[src/rtl/punc_control_pkg.sv]
// Shared PUnC definitions: FSM states, LC3 opcodes, ALU codes and datapath select encodings.
// Imported by both the control unit and the datapath.
package punc_defs;

  typedef enum logic [2:0] {
    StInit   = 3'd0,
    StFetch  = 3'd1,
    StDecode = 3'd2,
    StExec   = 3'd3,
    StExec2  = 3'd4,
    StHalt   = 3'd5
  } state_e;

  localparam logic [3:0] OpBr   = 4'b0000;
  localparam logic [3:0] OpAdd  = 4'b0001;
  localparam logic [3:0] OpLd   = 4'b0010;
  localparam logic [3:0] OpSt   = 4'b0011;
  localparam logic [3:0] OpJsr  = 4'b0100;
  localparam logic [3:0] OpAnd  = 4'b0101;
  localparam logic [3:0] OpLdr  = 4'b0110;
  localparam logic [3:0] OpStr  = 4'b0111;
  localparam logic [3:0] OpRsv0 = 4'b1000;
  localparam logic [3:0] OpNot  = 4'b1001;
  localparam logic [3:0] OpLdi  = 4'b1010;
  localparam logic [3:0] OpSti  = 4'b1011;
  localparam logic [3:0] OpJmp  = 4'b1100;
  localparam logic [3:0] OpRsv1 = 4'b1101;
  localparam logic [3:0] OpLea  = 4'b1110;
  localparam logic [3:0] OpHalt = 4'b1111;

  localparam logic [2:0] AluAdd  = 3'd0;
  localparam logic [2:0] AluAddI = 3'd1;
  localparam logic [2:0] AluNot  = 3'd2;
  localparam logic [2:0] AluAnd  = 3'd3;
  localparam logic [2:0] AluAndI = 3'd4;
  localparam logic [2:0] AluPass = 3'd5;

  localparam logic [1:0] MemRAddrPc        = 2'd0;
  localparam logic [1:0] MemRAddrPcSext9   = 2'd1;
  localparam logic [1:0] MemRAddrBaseSext6 = 2'd2;
  localparam logic [1:0] MemRAddrLdiReg    = 2'd3;

  localparam logic [1:0] MemWAddrPcSext9   = 2'd0;
  localparam logic [1:0] MemWAddrBaseSext6 = 2'd1;
  localparam logic [1:0] MemWAddrMemData   = 2'd2;

  localparam logic       MemWDataRf = 1'b0;

  // r0 defaults to ir[8:6] (SR1 / BASE); r1 defaults to ir[2:0] (SR2)
  localparam logic       RfR0Sr1  = 1'b0;
  localparam logic       RfR0Sr   = 1'b1;
  localparam logic       RfR1Sr2  = 1'b0;
  localparam logic       RfR1Base = 1'b1;

  localparam logic [1:0] RfWDataAlu     = 2'd0;
  localparam logic [1:0] RfWDataMem     = 2'd1;
  localparam logic [1:0] RfWDataPcSext9 = 2'd2;
  localparam logic [1:0] RfWDataPc      = 2'd3;

  localparam logic       RfWAddrDr = 1'b0;
  localparam logic       RfWAddrR7 = 1'b1;

  localparam logic [1:0] PcLdPcSext9  = 2'd0;
  localparam logic [1:0] PcLdPcSext11 = 2'd1;
  localparam logic [1:0] PcLdBase     = 2'd2;

  localparam logic       CondLdRf  = 1'b0;
  localparam logic       CondLdMem = 1'b1;

  function automatic logic op_is_reserved(input logic [3:0] op);
    return (op == OpRsv0) || (op == OpRsv1);
  endfunction

endpackage

[src/rtl/punc_control_if.sv]
// Control <-> datapath bundle: instruction/flags up from the datapath, strobes and selects down.
interface punc_control_if;
  logic [15:0] ir;
  logic        n;
  logic        z;
  logic        p;

  logic        mem_w_en;
  logic [1:0]  mem_w_addr_sel;
  logic        mem_w_data_sel;
  logic [1:0]  mem_r_addr_sel;
  logic        rf_w_en;
  logic        rf_r0_addr_sel;
  logic        rf_r1_addr_sel;
  logic [1:0]  rf_w_data_sel;
  logic        rf_w_addr_sel;
  logic        ir_ld;
  logic        pc_ld;
  logic        pc_clr;
  logic        pc_inc;
  logic [1:0]  pc_ld_data_sel;
  logic [2:0]  alu_sel;
  logic        cond_ld;
  logic        cond_ld_data_sel;
  logic        ldi_reg_ld;
  logic        halted;

  modport master (
    input  ir, n, z, p,
    output mem_w_en, mem_w_addr_sel, mem_w_data_sel, mem_r_addr_sel,
           rf_w_en, rf_r0_addr_sel, rf_r1_addr_sel, rf_w_data_sel, rf_w_addr_sel,
           ir_ld, pc_ld, pc_clr, pc_inc, pc_ld_data_sel,
           alu_sel, cond_ld, cond_ld_data_sel, ldi_reg_ld, halted
  );

  modport slave (
    output ir, n, z, p,
    input  mem_w_en, mem_w_addr_sel, mem_w_data_sel, mem_r_addr_sel,
           rf_w_en, rf_r0_addr_sel, rf_r1_addr_sel, rf_w_data_sel, rf_w_addr_sel,
           ir_ld, pc_ld, pc_clr, pc_inc, pc_ld_data_sel,
           alu_sel, cond_ld, cond_ld_data_sel, ldi_reg_ld, halted
  );
endinterface

[src/rtl/punc_branch_eval.sv]
// Branch condition: taken when any requested flag in ir[11:9] (n,z,p) is set.
module punc_branch_eval (
    input  logic [2:0] nzp_mask,
    input  logic       n,
    input  logic       z,
    input  logic       p,
    output logic       taken
);

    assign taken = |(nzp_mask & {n, z, p});

endmodule

[src/rtl/punc_control.sv]
// PUnC LC3 multi-cycle control FSM: fetch, decode, execute; Moore outputs from state and opcode.
module punc_control
    import punc_defs::*;
(
    input  logic                  clk,
    input  logic                  rst,
    punc_control_if.master        bus
);

    state_e     state_q, state_d;
    logic [3:0] opcode;
    logic       br_taken;
    logic       wr_dr;

    assign opcode = bus.ir[15:12];

    // Control never looks at the register/offset fields
    logic unused_ir;
    assign unused_ir = ^{bus.ir[8:6], bus.ir[4:0]};

    punc_branch_eval u_branch_eval (
        .nzp_mask (bus.ir[11:9]),
        .n        (bus.n),
        .z        (bus.z),
        .p        (bus.p),
        .taken    (br_taken)
    );

    always_ff @(posedge clk or posedge rst) begin
        if (rst) begin
            state_q <= StInit;
        end else begin
            state_q <= state_d;
        end
    end

    always_comb begin
        state_d              = state_q;
        wr_dr                = 1'b0;
        bus.mem_w_en         = 1'b0;
        bus.mem_w_addr_sel   = MemWAddrPcSext9;
        bus.mem_w_data_sel   = MemWDataRf;
        bus.mem_r_addr_sel   = MemRAddrPc;
        bus.rf_w_en          = 1'b0;
        bus.rf_r0_addr_sel   = RfR0Sr1;
        bus.rf_r1_addr_sel   = RfR1Sr2;
        bus.rf_w_data_sel    = RfWDataAlu;
        bus.rf_w_addr_sel    = RfWAddrDr;
        bus.ir_ld            = 1'b0;
        bus.pc_ld            = 1'b0;
        bus.pc_clr           = 1'b0;
        bus.pc_inc           = 1'b0;
        bus.pc_ld_data_sel   = PcLdPcSext9;
        bus.alu_sel          = AluAdd;
        bus.cond_ld          = 1'b0;
        bus.cond_ld_data_sel = CondLdRf;
        bus.ldi_reg_ld       = 1'b0;
        bus.halted           = 1'b0;

        case (state_q)
            StInit: begin
                bus.pc_clr = 1'b1;
                state_d    = StFetch;
            end

            StFetch: begin
                bus.mem_r_addr_sel = MemRAddrPc;
                bus.ir_ld          = 1'b1;
                bus.pc_inc         = 1'b1;
                state_d            = StDecode;
            end

            StDecode: begin
                if (opcode == OpHalt) begin
                    state_d = StHalt;
                end else if (op_is_reserved(opcode)) begin
                    state_d = StFetch;
                end else begin
                    state_d = StExec;
                end
            end

            StExec: begin
                state_d = StFetch;
                case (opcode)
                    OpAdd, OpAnd: begin
                        wr_dr             = 1'b1;
                        bus.rf_w_data_sel = RfWDataAlu;
                        if (bus.ir[5]) begin
                            bus.alu_sel = (opcode == OpAdd) ? AluAddI : AluAndI;
                        end else begin
                            bus.alu_sel        = (opcode == OpAdd) ? AluAdd : AluAnd;
                            bus.rf_r1_addr_sel = RfR1Sr2;
                        end
                    end
                    OpNot: begin
                        wr_dr             = 1'b1;
                        bus.rf_w_data_sel = RfWDataAlu;
                        bus.alu_sel       = AluNot;
                    end
                    OpLd: begin
                        wr_dr              = 1'b1;
                        bus.mem_r_addr_sel = MemRAddrPcSext9;
                        bus.rf_w_data_sel  = RfWDataMem;
                    end
                    OpLdr: begin
                        wr_dr              = 1'b1;
                        bus.mem_r_addr_sel = MemRAddrBaseSext6;
                        bus.rf_w_data_sel  = RfWDataMem;
                    end
                    OpLea: begin
                        wr_dr             = 1'b1;
                        bus.rf_w_data_sel = RfWDataPcSext9;
                    end
                    OpSt: begin
                        bus.mem_w_en       = 1'b1;
                        bus.mem_w_addr_sel = MemWAddrPcSext9;
                        bus.mem_w_data_sel = MemWDataRf;
                        bus.rf_r0_addr_sel = RfR0Sr;
                    end
                    OpStr: begin
                        bus.mem_w_en       = 1'b1;
                        bus.mem_w_addr_sel = MemWAddrBaseSext6;
                        bus.mem_w_data_sel = MemWDataRf;
                        bus.rf_r0_addr_sel = RfR0Sr;
                        bus.rf_r1_addr_sel = RfR1Base;
                    end
                    OpBr: begin
                        bus.pc_ld          = br_taken;
                        bus.pc_ld_data_sel = PcLdPcSext9;
                    end
                    OpJmp: begin
                        bus.pc_ld          = 1'b1;
                        bus.pc_ld_data_sel = PcLdBase;
                    end
                    OpJsr: begin
                        // PC was already incremented in FETCH, so R7 gets the return address
                        bus.rf_w_en        = 1'b1;
                        bus.rf_w_addr_sel  = RfWAddrR7;
                        bus.rf_w_data_sel  = RfWDataPc;
                        bus.pc_ld          = 1'b1;
                        bus.pc_ld_data_sel = bus.ir[11] ? PcLdPcSext11 : PcLdBase;
                    end
                    OpLdi, OpSti: begin
                        bus.mem_r_addr_sel = MemRAddrPcSext9;
                        bus.ldi_reg_ld     = 1'b1;
                        state_d            = StExec2;
                    end
                    default: ;
                endcase
            end

            StExec2: begin
                state_d            = StFetch;
                bus.mem_r_addr_sel = MemRAddrLdiReg;
                if (opcode == OpLdi) begin
                    wr_dr             = 1'b1;
                    bus.rf_w_data_sel = RfWDataMem;
                end else if (opcode == OpSti) begin
                    bus.mem_w_en       = 1'b1;
                    bus.mem_w_addr_sel = MemWAddrMemData;
                    bus.mem_w_data_sel = MemWDataRf;
                    bus.rf_r0_addr_sel = RfR0Sr;
                end
            end

            StHalt: begin
                bus.halted = 1'b1;
                state_d    = StHalt;
            end

            default: state_d = StInit;
        endcase

        if (wr_dr) begin
            bus.rf_w_en          = 1'b1;
            bus.rf_w_addr_sel    = RfWAddrDr;
            bus.cond_ld          = 1'b1;
            bus.cond_ld_data_sel = CondLdRf;
        end
    end

endmodule

[src/flat_wrapper.sv]
// flat-port wrapper written by rule: the top's interface ports become plain ports
module punc_control_flat import punc_defs::*;
  (clk, rst, bus_ir, bus_n, bus_z, bus_p, bus_mem_w_en, bus_mem_w_addr_sel, bus_mem_w_data_sel, bus_mem_r_addr_sel, bus_rf_w_en, bus_rf_r0_addr_sel, bus_rf_r1_addr_sel, bus_rf_w_data_sel, bus_rf_w_addr_sel, bus_ir_ld, bus_pc_ld, bus_pc_clr, bus_pc_inc, bus_pc_ld_data_sel, bus_alu_sel, bus_cond_ld, bus_cond_ld_data_sel, bus_ldi_reg_ld, bus_halted);
  punc_control_if bus_i ();
  input  logic clk;
  input  logic rst;
  input wire logic [$bits(bus_i.ir)-1:0] bus_ir;
  input wire logic [$bits(bus_i.n)-1:0] bus_n;
  input wire logic [$bits(bus_i.z)-1:0] bus_z;
  input wire logic [$bits(bus_i.p)-1:0] bus_p;
  output wire logic [$bits(bus_i.mem_w_en)-1:0] bus_mem_w_en;
  output wire logic [$bits(bus_i.mem_w_addr_sel)-1:0] bus_mem_w_addr_sel;
  output wire logic [$bits(bus_i.mem_w_data_sel)-1:0] bus_mem_w_data_sel;
  output wire logic [$bits(bus_i.mem_r_addr_sel)-1:0] bus_mem_r_addr_sel;
  output wire logic [$bits(bus_i.rf_w_en)-1:0] bus_rf_w_en;
  output wire logic [$bits(bus_i.rf_r0_addr_sel)-1:0] bus_rf_r0_addr_sel;
  output wire logic [$bits(bus_i.rf_r1_addr_sel)-1:0] bus_rf_r1_addr_sel;
  output wire logic [$bits(bus_i.rf_w_data_sel)-1:0] bus_rf_w_data_sel;
  output wire logic [$bits(bus_i.rf_w_addr_sel)-1:0] bus_rf_w_addr_sel;
  output wire logic [$bits(bus_i.ir_ld)-1:0] bus_ir_ld;
  output wire logic [$bits(bus_i.pc_ld)-1:0] bus_pc_ld;
  output wire logic [$bits(bus_i.pc_clr)-1:0] bus_pc_clr;
  output wire logic [$bits(bus_i.pc_inc)-1:0] bus_pc_inc;
  output wire logic [$bits(bus_i.pc_ld_data_sel)-1:0] bus_pc_ld_data_sel;
  output wire logic [$bits(bus_i.alu_sel)-1:0] bus_alu_sel;
  output wire logic [$bits(bus_i.cond_ld)-1:0] bus_cond_ld;
  output wire logic [$bits(bus_i.cond_ld_data_sel)-1:0] bus_cond_ld_data_sel;
  output wire logic [$bits(bus_i.ldi_reg_ld)-1:0] bus_ldi_reg_ld;
  output wire logic [$bits(bus_i.halted)-1:0] bus_halted;
  assign bus_i.ir = bus_ir;
  assign bus_i.n = bus_n;
  assign bus_i.z = bus_z;
  assign bus_i.p = bus_p;
  assign bus_mem_w_en = bus_i.mem_w_en;
  assign bus_mem_w_addr_sel = bus_i.mem_w_addr_sel;
  assign bus_mem_w_data_sel = bus_i.mem_w_data_sel;
  assign bus_mem_r_addr_sel = bus_i.mem_r_addr_sel;
  assign bus_rf_w_en = bus_i.rf_w_en;
  assign bus_rf_r0_addr_sel = bus_i.rf_r0_addr_sel;
  assign bus_rf_r1_addr_sel = bus_i.rf_r1_addr_sel;
  assign bus_rf_w_data_sel = bus_i.rf_w_data_sel;
  assign bus_rf_w_addr_sel = bus_i.rf_w_addr_sel;
  assign bus_ir_ld = bus_i.ir_ld;
  assign bus_pc_ld = bus_i.pc_ld;
  assign bus_pc_clr = bus_i.pc_clr;
  assign bus_pc_inc = bus_i.pc_inc;
  assign bus_pc_ld_data_sel = bus_i.pc_ld_data_sel;
  assign bus_alu_sel = bus_i.alu_sel;
  assign bus_cond_ld = bus_i.cond_ld;
  assign bus_cond_ld_data_sel = bus_i.cond_ld_data_sel;
  assign bus_ldi_reg_ld = bus_i.ldi_reg_ld;
  assign bus_halted = bus_i.halted;
  punc_control u_core (.clk(clk), .rst(rst), .bus(bus_i));
endmodule
[config.mk]
export PLATFORM = ihp-sg13g2
export DESIGN_NAME = punc_control_flat
export DESIGN_NICKNAME = d
export VERILOG_FILES = /design/src/rtl/punc_control_pkg.sv /design/src/rtl/punc_control_if.sv /design/src/rtl/punc_branch_eval.sv /design/src/rtl/punc_control.sv /design/src/flat_wrapper.sv
export SDC_FILE = /design/constraint.sdc
export NUM_CORES = 1
export LEC_CHECK = 0
export BUFFER_PORTS_ARGS = -buffer_cell sg13g2_buf_2
export CAP_MARGIN = 20
export CORE_AREA = 20 20 83 86
export CTS_BUF_LIST = sg13g2_buf_4 sg13g2_buf_8 sg13g2_buf_16
export DETAILED_ROUTE_END_ITERATION = 7
export DIE_AREA = 0 0 103 106
export PLACE_DENSITY_LB_ADDON = 0.05
export REMOVE_ABC_BUFFERS = 1
export SYNTH_ARGS = -nofsm -noshare
export SYNTH_HDL_FRONTEND = slang
export SYNTH_SLANG_ARGS = --single-unit
[constraint.sdc]
create_clock -name clk -period 1.1 [get_ports clk]
set_clock_uncertainty 0.1 [all_clocks]
set_input_delay 0.11 -clock clk [delete_from_list [all_inputs] [get_ports clk]]
set_output_delay 0.11 -clock clk [all_outputs]
set_load 0.02 [all_outputs]
==> flow_metrics.env, run 1 <==
export IMPL_synth_seq_cells=3
export IMPL_relSlewSlack=0.922
export IMPL_n_tap_cell=0
export IMPL_syn_inst=88
export IMPL_drtPass1Iterations=4
export IMPL_powerDensity_mw_per_mm2=659
export IMPL_worstPathMaxFanout=4
export IMPL_wl_metal4_um=7
export IMPL_wl_per_cell_um=22.6
export IMPL_metal3_length_um=1480
export IMPL_regMostFlops="u_core.state_q"
export IMPL_fin_tns_setup_ns=-0.290
export IMPL_vias=736
export IMPL_use_metal4=0
export IMPL_drtIter0Drc=18
export IMPL_metal2Wirelength_um=1660
export IMPL_ant_nets=0
export IMPL_io_pins=46
export IMPL_synth_area_um2=920
export IMPL_die_x_um=103
export IMPL_dp_hpwl_um=2590
export IMPL_crit_required_ns=0.89
export IMPL_via_per_inst=5.29
export IMPL_grt_pass1_wl_um=4980
export IMPL_hold_class="primary input to asynchronous set/reset pin"
export IMPL_min_period_ns=1.15
export IMPL_dpl_instance_area_mm2=0.00128
export IMPL_max_freq_mhz=873
export IMPL_cts_buffers=3
export IMPL_design_area_mm2=0.00154
export IMPL_die_h_um=106
export IMPL_insertion_delay_ns=0.15
export IMPL_drive_above_1_share=0.475
export IMPL_grt_busiest_layer="Metal2"
export IMPL_largestRegisters="u_core.state_q: 3 flops"
export IMPL_rsz0062_at_grt="yes"
export IMPL_hold_viol=0
export IMPL_p_leak_nw=144
export IMPL_tightest_slew_ns=0.195
export IMPL_h_tree_depth=1
export IMPL_fin_ws_ns=-0.0461
export IMPL_rows=16
export IMPL_grt_overflow_total=0
export IMPL_ys_warn_count=1
export IMPL_antenna_cells=0
export IMPL_core_mm2=0.00377
export IMPL_crit_slowest_cell="dfrbpq_2"
export IMPL_path_class="flip-flop to primary output"
export IMPL_slowest_delay_ns=0.18
export IMPL_ys_seq_area_frac=0.160
export IMPL_arrival_ns=0.94
export IMPL_metal3_usage=0.0678
export IMPL_clk_transition_reported_paths_ns=0.03
export IMPL_vdd_drop_max_mv=2.76
export IMPL_place_congestion=0.543
export IMPL_drv_cap=0
export IMPL_status="finished with violations"
export IMPL_slew_violations=0
export IMPL_drcViolationCount=0
export IMPL_first_global_vias=800
export IMPL_start_kind="flip-flop"
export IMPL_start_util=0.244
export IMPL_violations="setup timing"
export IMPL_tritoncts="done"
export IMPL_io_buffers=35
export IMPL_grt_max_degree=9
export IMPL_use_metal2=0.103
export IMPL_area_growth_pct=67.5
export IMPL_crit_chain="nand3b_1, or2_2, nor3_2, and2_1, buf_2"
export IMPL_largest_register_ffs=3
export IMPL_drv_fanout=0
export IMPL_drt_wl_total_um=3140
export IMPL_setup_viol=12
export IMPL_clockBufferDepth=2
export IMPL_period_share=1.04
export IMPL_layout_nets=161
export IMPL_grt_usage=0.0415
export IMPL_die_area_mm2=0.0109
export IMPL_root_buffer="buf_4"
export IMPL_clkSinkCount=3
export IMPL_yosysUniqueCellTypes=26
export IMPL_dp_slack_ns=0.0705
export IMPL_antenna_found_initial=0
export IMPL_cp_end_kind="primary output"
export IMPL_syn_avg_cell_area_um2=10.5
worst max-delay path, delay by kind of cell (launching register included):
kind,cells,cell delay (ns)
buffers and inverters,1,0.09
DFF,1,0.18
and+or+nand+nor,4,0.52
per-layer routing:
layer | vias up | share of wire
Metal1 | 396 | -
Metal2 | 336 | 0.53
Metal3 | 4 | 0.47
Metal4 | 0 | 0.0022
Metal5 | - | 0
path summary, 6_finish.rpt:
kind	startpoint	endpoint	slack, ns	cells past startpoint
max in group asynchronous	rst	u_core.state_q[0]	0.78	2
setup / recovery	u_core.state_q[2]	bus_pc_ld_data_sel[0]	-0.05	5
hold / removal	rst	u_core.state_q[1]	0.10	2
hold reg to reg	u_core.state_q[0]	u_core.state_q[2]	0.32	2
min in group clk	bus_ir[15]	u_core.state_q[2]	0.17	4
setup reg to reg	u_core.state_q[2]	u_core.state_q[2]	0.14	5
what timing repair did:
item,in CTS,in global routing
endpoints found under the setup margin,16,18
setup buffers,4,2
resized for setup,12,12
pin swaps,7,5
hold buffers,0,0
layout make-up:
type                            instances  area [µm²]
Fill cell                             280        2230
Multi-Input combinational cell         69         742
Timing Repair Buffer                   56         555
Sequential cell                         3         152
Clock buffer                            3        43.5
Inverter                                5        27.2
Tie cell                                2        14.5
Clock inverter                          1        5.44
kinds of logic after synthesis:
logic type | synth area share
flops | 0.160
simple gates | 0.471
xor+xnor | 0.0316
compound gates | 0.209
buf+inv | 0.120
other cells | 0.00789
metrics by stage:
step | hold slack [ns] | utilization | cells | total power [mW]
after CTS | 0.103 | 0.378 | 137 | 0.951
after global placement | 0.258 | 0.338 | 129 | 0.746
after floorplan | 0.162 | - | 79 | 0.497
final | 0.104 | 0.408 | 139 | 1.01
after detailed placement | 0.262 | 0.338 | 129 | 0.747
after global routing | 0.113 | 0.408 | 139 | 1.09
Yosys cell counts (all sizes together):
| library cell | number | area, µm² |
|---|---|---|
| xor2 | 1 | 14.5 |
| tielo | 1 | 7.26 |
| xnor2 | 1 | 14.5 |
| nor2 | 11 | 79.8 |
| and2 | 2 | 18.1 |
| nand3b | 1 | 12.7 |
| inv | 5 | 27.2 |
| nor3 | 6 | 61.7 |
| o21ai | 10 | 90.7 |
| nand3 | 1 | 9.07 |
| buf | 10 | 83.5 |
| nand2 | 7 | 50.8 |
| a21o | 1 | 12.7 |
| dfrbpq | 3 | 147 |
| nor2b | 5 | 45.4 |
| a21oi | 7 | 63.5 |
| nor4 | 6 | 76.2 |
| a22oi | 1 | 10.8 |
| or2 | 1 | 10.9 |
| a221oi | 1 | 14.5 |
| nand2b | 7 | 68.9 |
power breakdown:
| group | total [mW] | internal (mW) | switching (mW) |
|---|---|---|---|
| sequential | 0.235 | 0.217 | 0.0185 |
| clock | 0.140 | 0.102 | 0.0387 |
| combinational | 0.639 | 0.306 | 0.332 |
layout by cell type, fill, tap and decap left out, types with 4 or more instances in the layout:
cell / n
nor3_2: 4
buf_2: 38
nor2_1: 9
inv_1: 6
o21ai_1: 10
a21oi_1: 5
buf_1: 12
buf_4: 5
nor4_2: 5
nand2b_1: 6
buf_8: 4
nor2b_1: 4
nand2_1: 7
No activity file was read; power rests on OpenSTA's default activity.
==> inputs of run 2 (changes only) <==
--- a/config.mk
+++ b/config.mk
@@ -11,6 +11,7 @@
 export CTS_BUF_LIST = sg13g2_buf_4 sg13g2_buf_8 sg13g2_buf_16
 export DETAILED_ROUTE_END_ITERATION = 7
 export DIE_AREA = 0 0 103 106
+export MAX_ROUTING_LAYER = Metal4
 export PLACE_DENSITY_LB_ADDON = 0.05
 export REMOVE_ABC_BUFFERS = 1
 export SYNTH_ARGS = -nofsm -noshare
==> run 2 against run 1 <==
Final area stayed put. Largest cell class unchanged. The flow still finishes with violations (setup timing). Maximum frequency is 0.20% lower. Sequential cell count stayed put. Hold slack hardly changed. Non-clock buffer count stayed put. Global-route usage is 1.6 points higher. First-iteration DRC count is 28% lower. Largest power group unchanged. Clock-buffer cell count stayed put.
==> flow_metrics.env, run 2 (same netlist as run 1, synthesis figures left out) <==
export IMPL_crit_path_start="u_core.state_q[2]"
export IMPL_drv_cap=0
export IMPL_io_pins=46
export IMPL_worstReg2RegEnd="u_core.state_q[2]"
export IMPL_antenna_found_initial=0
export IMPL_tightest_slew_ns=0.195
export IMPL_root_buffer="buf_4"
export IMPL_grt_max_degree=9
export IMPL_period_share=1.04
export IMPL_r2r_start="u_core.state_q[2]"
export IMPL_drcViolationCount=0
export IMPL_drtIter0Drc=13
export IMPL_totalPowerFinal_mw=1.02
export IMPL_worstPathMaxFanout=4
export IMPL_first_global_vias=813
export IMPL_largestRegisters="u_core.state_q: 3 flops"
export IMPL_dp_slack_ns=0.0705
export IMPL_start_kind="flip-flop"
export IMPL_drtPass1Iterations=4
export IMPL_min_period_ns=1.15
export IMPL_setup_viol=12
export IMPL_clockBufferDepth=2
export IMPL_mostFrequentLayoutCells="38 x buf_2, 12 x buf_1, 10 x o21ai_1, 9 x nor2_1, 7 x nand2_1"
export IMPL_hold_viol=0
export IMPL_die_area_mm2=0.0109
export IMPL_grt_pass1_wl_um=4970
export IMPL_die_x_um=103
export IMPL_rsz0062_at_grt="yes"
export IMPL_vdd_drop_max_mv=2.77
export IMPL_drv_fanout=0
export IMPL_powerDensity_mw_per_mm2=659
export IMPL_antenna_cells=0
export IMPL_r2r_slack_ns=0.14
export IMPL_final_common_cell="buf_2"
export IMPL_cp_end_kind="primary output"
export IMPL_dp_hpwl_um=2590
export IMPL_area_growth_pct=67.5
export IMPL_drt_wl_total_um=3140
export IMPL_dpl_instance_area_mm2=0.00128
export IMPL_rows=16
export IMPL_core_mm2=0.00377
export IMPL_crit_chain="nand3b_1, or2_2, nor3_2, and2_1, buf_2"
export IMPL_slowest_delay_ns=0.18
export IMPL_fin_tns_setup_ns=-0.300
export IMPL_via_per_inst=5.22
export IMPL_arrival_ns=0.94
export IMPL_regMostFlops="u_core.state_q"
export IMPL_drive_above_1_share=0.475
export IMPL_status="finished with violations"
export IMPL_die_h_um=106
export IMPL_layout_nets=161
export IMPL_relSlewSlack=0.922
export IMPL_io_buffers=35
export IMPL_wl_per_cell_um=22.6
export IMPL_final_core_util=0.408
export IMPL_largest_register_ffs=3
export IMPL_start_util=0.244
export IMPL_clk_transition_reported_paths_ns=0.03
export IMPL_design_area_mm2=0.00154
export IMPL_path_class="flip-flop to primary output"
export IMPL_h_tree_depth=1
export IMPL_insertion_delay_ns=0.15
export IMPL_ctsHoldBuffers=0
export IMPL_grt_usage=0.0579
export IMPL_crit_slowest_cell="dfrbpq_2"
export IMPL_cts_buffers=3
export IMPL_ff2ff_path_depth=5
export IMPL_p_leak_nw=144
export IMPL_violations="setup timing"
export IMPL_ant_nets=0
export IMPL_numPlacedInstances=129
export IMPL_slew_violations=0
export IMPL_max_freq_mhz=871
export IMPL_fin_ws_ns=-0.0484
export IMPL_vias=725
export IMPL_place_congestion=0.675
export IMPL_clkSinkCount=3
export IMPL_crit_required_ns=0.89
export IMPL_hold_ws_ns=0.104
export IMPL_tritoncts="done"
export IMPL_final_cells=139
export IMPL_hold_class="primary input to asynchronous set/reset pin"
export IMPL_n_tap_cell=0
export IMPL_grt_overflow_total=0
run 2: cell counts in the layout (fill, tap and decap cells not counted):
Identical to the previous run, type by type.
run 2: worst max path at each step:
stage                                 end  cells after the start
floorplan           bus_pc_ld_data_sel[0]                      4
global placement     bus_rf_w_data_sel[0]                      5
detailed placement            bus_rf_w_en                      6
CTS                 bus_pc_ld_data_sel[0]                      5
global route         bus_rf_w_data_sel[0]                      7
finish              bus_pc_ld_data_sel[0]                      5
run 2: power by group:
part / internal, mW / switching (mW) / total [mW]
registers: 0.217 / 0.0188 / 0.236
clock network: 0.102 / 0.0384 / 0.140
logic: 0.307 / 0.333 / 0.640
total: 0.625 / 0.390 / 1.02
run 2: area by class of cell:
type,count,area (µm²)
clock buffer,3,43.5
clock inverter,1,5.44
fill,280,2230
inverter,5,27.2
multi-input combinational,69,742
sequential,3,152
tie,2,14.5
timing repair buffer,56,555
run 2: critical path: cells and delay by family (launching register included):
family	cells	cell delay, ns
flip-flops	1	0.18
buffers and inverters	1	0.09
AND/OR/NAND/NOR	4	0.52
run 2: what timing repair did:
action | in CTS | in global routing
endpoints found under the setup margin | 16 | 18
pin swaps | 7 | 5
setup buffers | 4 | 2
resized for setup | 12 | 12
run 2: per-layer routing:
layer | share of wire | vias to the layer above | wire (µm) | global-route usage
Metal2 | 0.52 | 326 | 1640 | 0.102
Metal3 | 0.47 | 4 | 1480 | 0.0681
Metal4 | 0.0038 | 0 | 12 | 0
Metal1 | - | 395 | - | -
Metal5 | 0 | - | 0 | -
==> inputs of run 3 (changes only) <==
--- a/config.mk
+++ b/config.mk
@@ -5,6 +5,7 @@
 export SDC_FILE = /design/constraint.sdc
 export NUM_CORES = 1
 export LEC_CHECK = 0
+export ABC_AREA = 1
 export BUFFER_PORTS_ARGS = -buffer_cell sg13g2_buf_2
 export CAP_MARGIN = 20
 export CORE_AREA = 20 20 83 86
==> run 3 against run 2 <==
The run still ends with setup timing unresolved. First-iteration DRC count is 120% higher. Sequential share of layout area grew 1.1 points. Final area fell by 9.9%. Hold slack lost 0.0035 ns. Worst setup slack lost 0.034 ns. Synthesized cell count grew 2.3%. Utilization shrank 4.0 points. Non-clock buffer count is 1 lower. Critical endpoint is now bus_rf_w_data_sel[1].
==> flow_metrics.env, run 3 <==
export IMPL_cts_buffers=3
export IMPL_ff2ff_path_depth=5
export IMPL_rsz0062_at_grt="yes"
export IMPL_ctsHoldBuffers=0
export IMPL_metal3_usage=0.0576
export IMPL_place_congestion=0.633
export IMPL_ant_nets=0
export IMPL_path_class="flip-flop to primary output"
export IMPL_tritoncts="done"
export IMPL_synthMuxAreaShare=0
export IMPL_final_cells=145
export IMPL_wl_metal4_um=0
export IMPL_drv_fanout=0
export IMPL_numPlacedInstances=135
export IMPL_relSlewSlack=0.923
export IMPL_grt_usage=0.0498
export IMPL_post_synth_top_area_fraction=0.182
export IMPL_drtPass1Iterations=4
export IMPL_die_area_mm2=0.0109
export IMPL_status="finished with violations"
export IMPL_syn_avg_cell_area_um2=9.29
export IMPL_synth_most_common_cell="nand2_1"
export IMPL_vdd_drop_max_mv=6.60
export IMPL_grt_max_degree=8
export IMPL_mostFrequentLayoutCells="34 x buf_2, 19 x nand2_1, 19 x buf_1, 14 x inv_1, 9 x nor2_1"
export IMPL_slew_violations=0
export IMPL_final_common_cell="buf_2"
export IMPL_core_mm2=0.00377
export IMPL_critPathBufInv=3
export IMPL_ys_seq_area_frac=0.176
export IMPL_n_tap_cell=0
export IMPL_regMostFlops="u_core.state_q"
export IMPL_io_buffers=35
export IMPL_yosysUniqueCellTypes=19
export IMPL_crit_required_ns=0.89
export IMPL_synth_simple_area_share=0.557
export IMPL_arrival_ns=0.97
export IMPL_metal3_length_um=1240
export IMPL_antenna_cells=0
export IMPL_first_global_vias=731
export IMPL_metal2Wirelength_um=1520
export IMPL_grt_pass1_wl_um=4300
export IMPL_crit_family="simple AND/OR/NAND/NOR gates"
export IMPL_die_h_um=106
export IMPL_clockBufferDepth=2
export IMPL_ys_warn_count=1
export IMPL_root_buffer="buf_4"
export IMPL_p_leak_nw=152
export IMPL_synth_seq_cells=3
export IMPL_dpl_instance_area_mm2=0.00123
export IMPL_start_util=0.222
export IMPL_drcViolationCount=0
export IMPL_antenna_found_initial=0
export IMPL_synth_compound_gate_area_share=0.0933
export IMPL_use_metal4=0
export IMPL_layout_nets=167
export IMPL_drive_above_1_share=0.379
export IMPL_worstReg2RegEnd="u_core.state_q[2]"
export IMPL_crit_slowest_cell="dfrbpq_2"
export IMPL_hold_viol=0
export IMPL_synth_comb_area_leader="simple AND/OR/NAND/NOR gates"
export IMPL_synthTopCellsByCount="21 x nand2_1, 14 x inv_1, 13 x nor2_1"
export IMPL_clkSinkCount=3
export IMPL_ys_flop_type="dfrbpq_1"
export IMPL_via_per_inst=4.57
export IMPL_crit_chain="inv_4, nand3_1, buf_4, nor3_2, nand2_2, o21ai_1, buf_2"
export IMPL_syn_inst=90
export IMPL_max_freq_mhz=846
export IMPL_powerDensity_mw_per_mm2=643
export IMPL_synth_xor_area_frac=0.0174
export IMPL_fin_ws_ns=-0.0827
export IMPL_grt_busiest_layer="Metal2"
export IMPL_insertion_delay_ns=0.15
export IMPL_drt_wl_total_um=2770
export IMPL_cp_end_kind="primary output"
export IMPL_hold_class="primary input to asynchronous set/reset pin"
export IMPL_dp_slack_ns=0.0734
export IMPL_largest_register_ffs=3
export IMPL_vias=663
export IMPL_drv_cap=0
export IMPL_area_growth_pct=65.9
export IMPL_period_share=1.08
export IMPL_design_area_mm2=0.00139
export IMPL_rows=16
export IMPL_min_period_ns=1.18
export IMPL_r2r_slack_ns=0.15
export IMPL_synth_area_um2=836
export IMPL_tightest_slew_ns=0.194
export IMPL_largestRegisters="u_core.state_q: 3 flops"
export IMPL_slowest_delay_ns=0.19
export IMPL_clk_transition_reported_paths_ns=0.03
export IMPL_fin_tns_setup_ns=-0.581
export IMPL_wl_per_cell_um=19.1
export IMPL_yosysTopAreaCell="nand2_1"
export IMPL_r2r_start="u_core.state_q[1]"
export IMPL_violations="setup timing"
export IMPL_start_kind="flip-flop"
export IMPL_synthTopCellsByArea="nand2_1 18%, dfrbpq_1 18%, nor2_1 11%"
export IMPL_grt_overflow_total=0
export IMPL_drtIter0Drc=28
export IMPL_use_metal2=0.0887
export IMPL_worstPathMaxFanout=6
export IMPL_setup_viol=14
export IMPL_h_tree_depth=1
export IMPL_die_x_um=103
export IMPL_io_pins=46
export IMPL_dp_hpwl_um=2400
[run 3: changes by cell type in the layout (fill, tap and decap cells not counted), sizes merged, moves of 2 or more]
cell,delta
nand2,+15
inv,+10
nor4,-6
o21ai,-6
a21oi,-4
nand3,+3
nand2b,-2
nor2,+2
nor2b,-2
nor3,+2
[run 3: final cells by class]
class	count	area (µm²)
Clock buffer	3	43.5
Multi-Input combinational cell	66	599
Sequential cell	3	152
Inverter	15	88.9
Tie cell	2	14.5
Clock inverter	1	5.44
Timing Repair Buffer	55	484
Fill cell	284	2390
[run 3: how the worst max path moves through the flow]
stage / start / depth (start not counted) / end / slack (ns)
2_1_floorplan: u_core.state_q[1] / 4 / bus_mem_r_addr_sel[0] / -0.04
3_3_place_gp: u_core.state_q[2] / 7 / bus_rf_w_data_sel[1] / 0.08
3_5_place_dp: u_core.state_q[2] / 9 / bus_rf_w_en / 0.07
4_1_cts: u_core.state_q[2] / 7 / bus_rf_w_data_sel[1] / -0.07
5_1_grt: u_core.state_q[2] / 7 / bus_pc_ld_data_sel[0] / -0.15
6_report: u_core.state_q[2] / 7 / bus_rf_w_data_sel[1] / -0.08
[run 3: logic make-up (layout without fill, tap and decap cells)]
group | count (synthesis) | in the layout
simple gates | 57 | 57
buf+inv | 20 | 74
compound gates | 8 | 8
flops | 3 | 3
other cells | 1 | 2
xor+xnor | 1 | 1
[run 3: power breakdown]
part           total, mW  internal, mW  switching (mW)
Sequential         0.240         0.218          0.0219
Combinational      0.515         0.229           0.287
Clock              0.138         0.102          0.0358
[run 3: what timing repair did]
| action | in CTS | in global routing |
|---|---|---|
| resized for setup | 3 | 11 |
| pin swaps | 0 | 6 |
| setup buffers | 2 | 5 |
| gates cloned | 0 | 0 |
| endpoints found under the setup margin | 19 | 21 |
[run 3: stage by stage]
step / util / hold WS, ns / power, mW
floorplan: - / 0.119 / 0.465
global placement: 0.327 / 0.260 / 0.670
detailed placement: 0.327 / 0.259 / 0.669
CTS: 0.346 / 0.102 / 0.826
global route: 0.368 / 0.118 / 0.961
finish: 0.368 / 0.101 / 0.892
[run 3: per-layer routing]
metal | vias up | share of wire
Metal1 | 386 | -
Metal2 | 277 | 0.55
Metal3 | 0 | 0.45
Metal4 | 0 | 0
Metal5 | - | 0
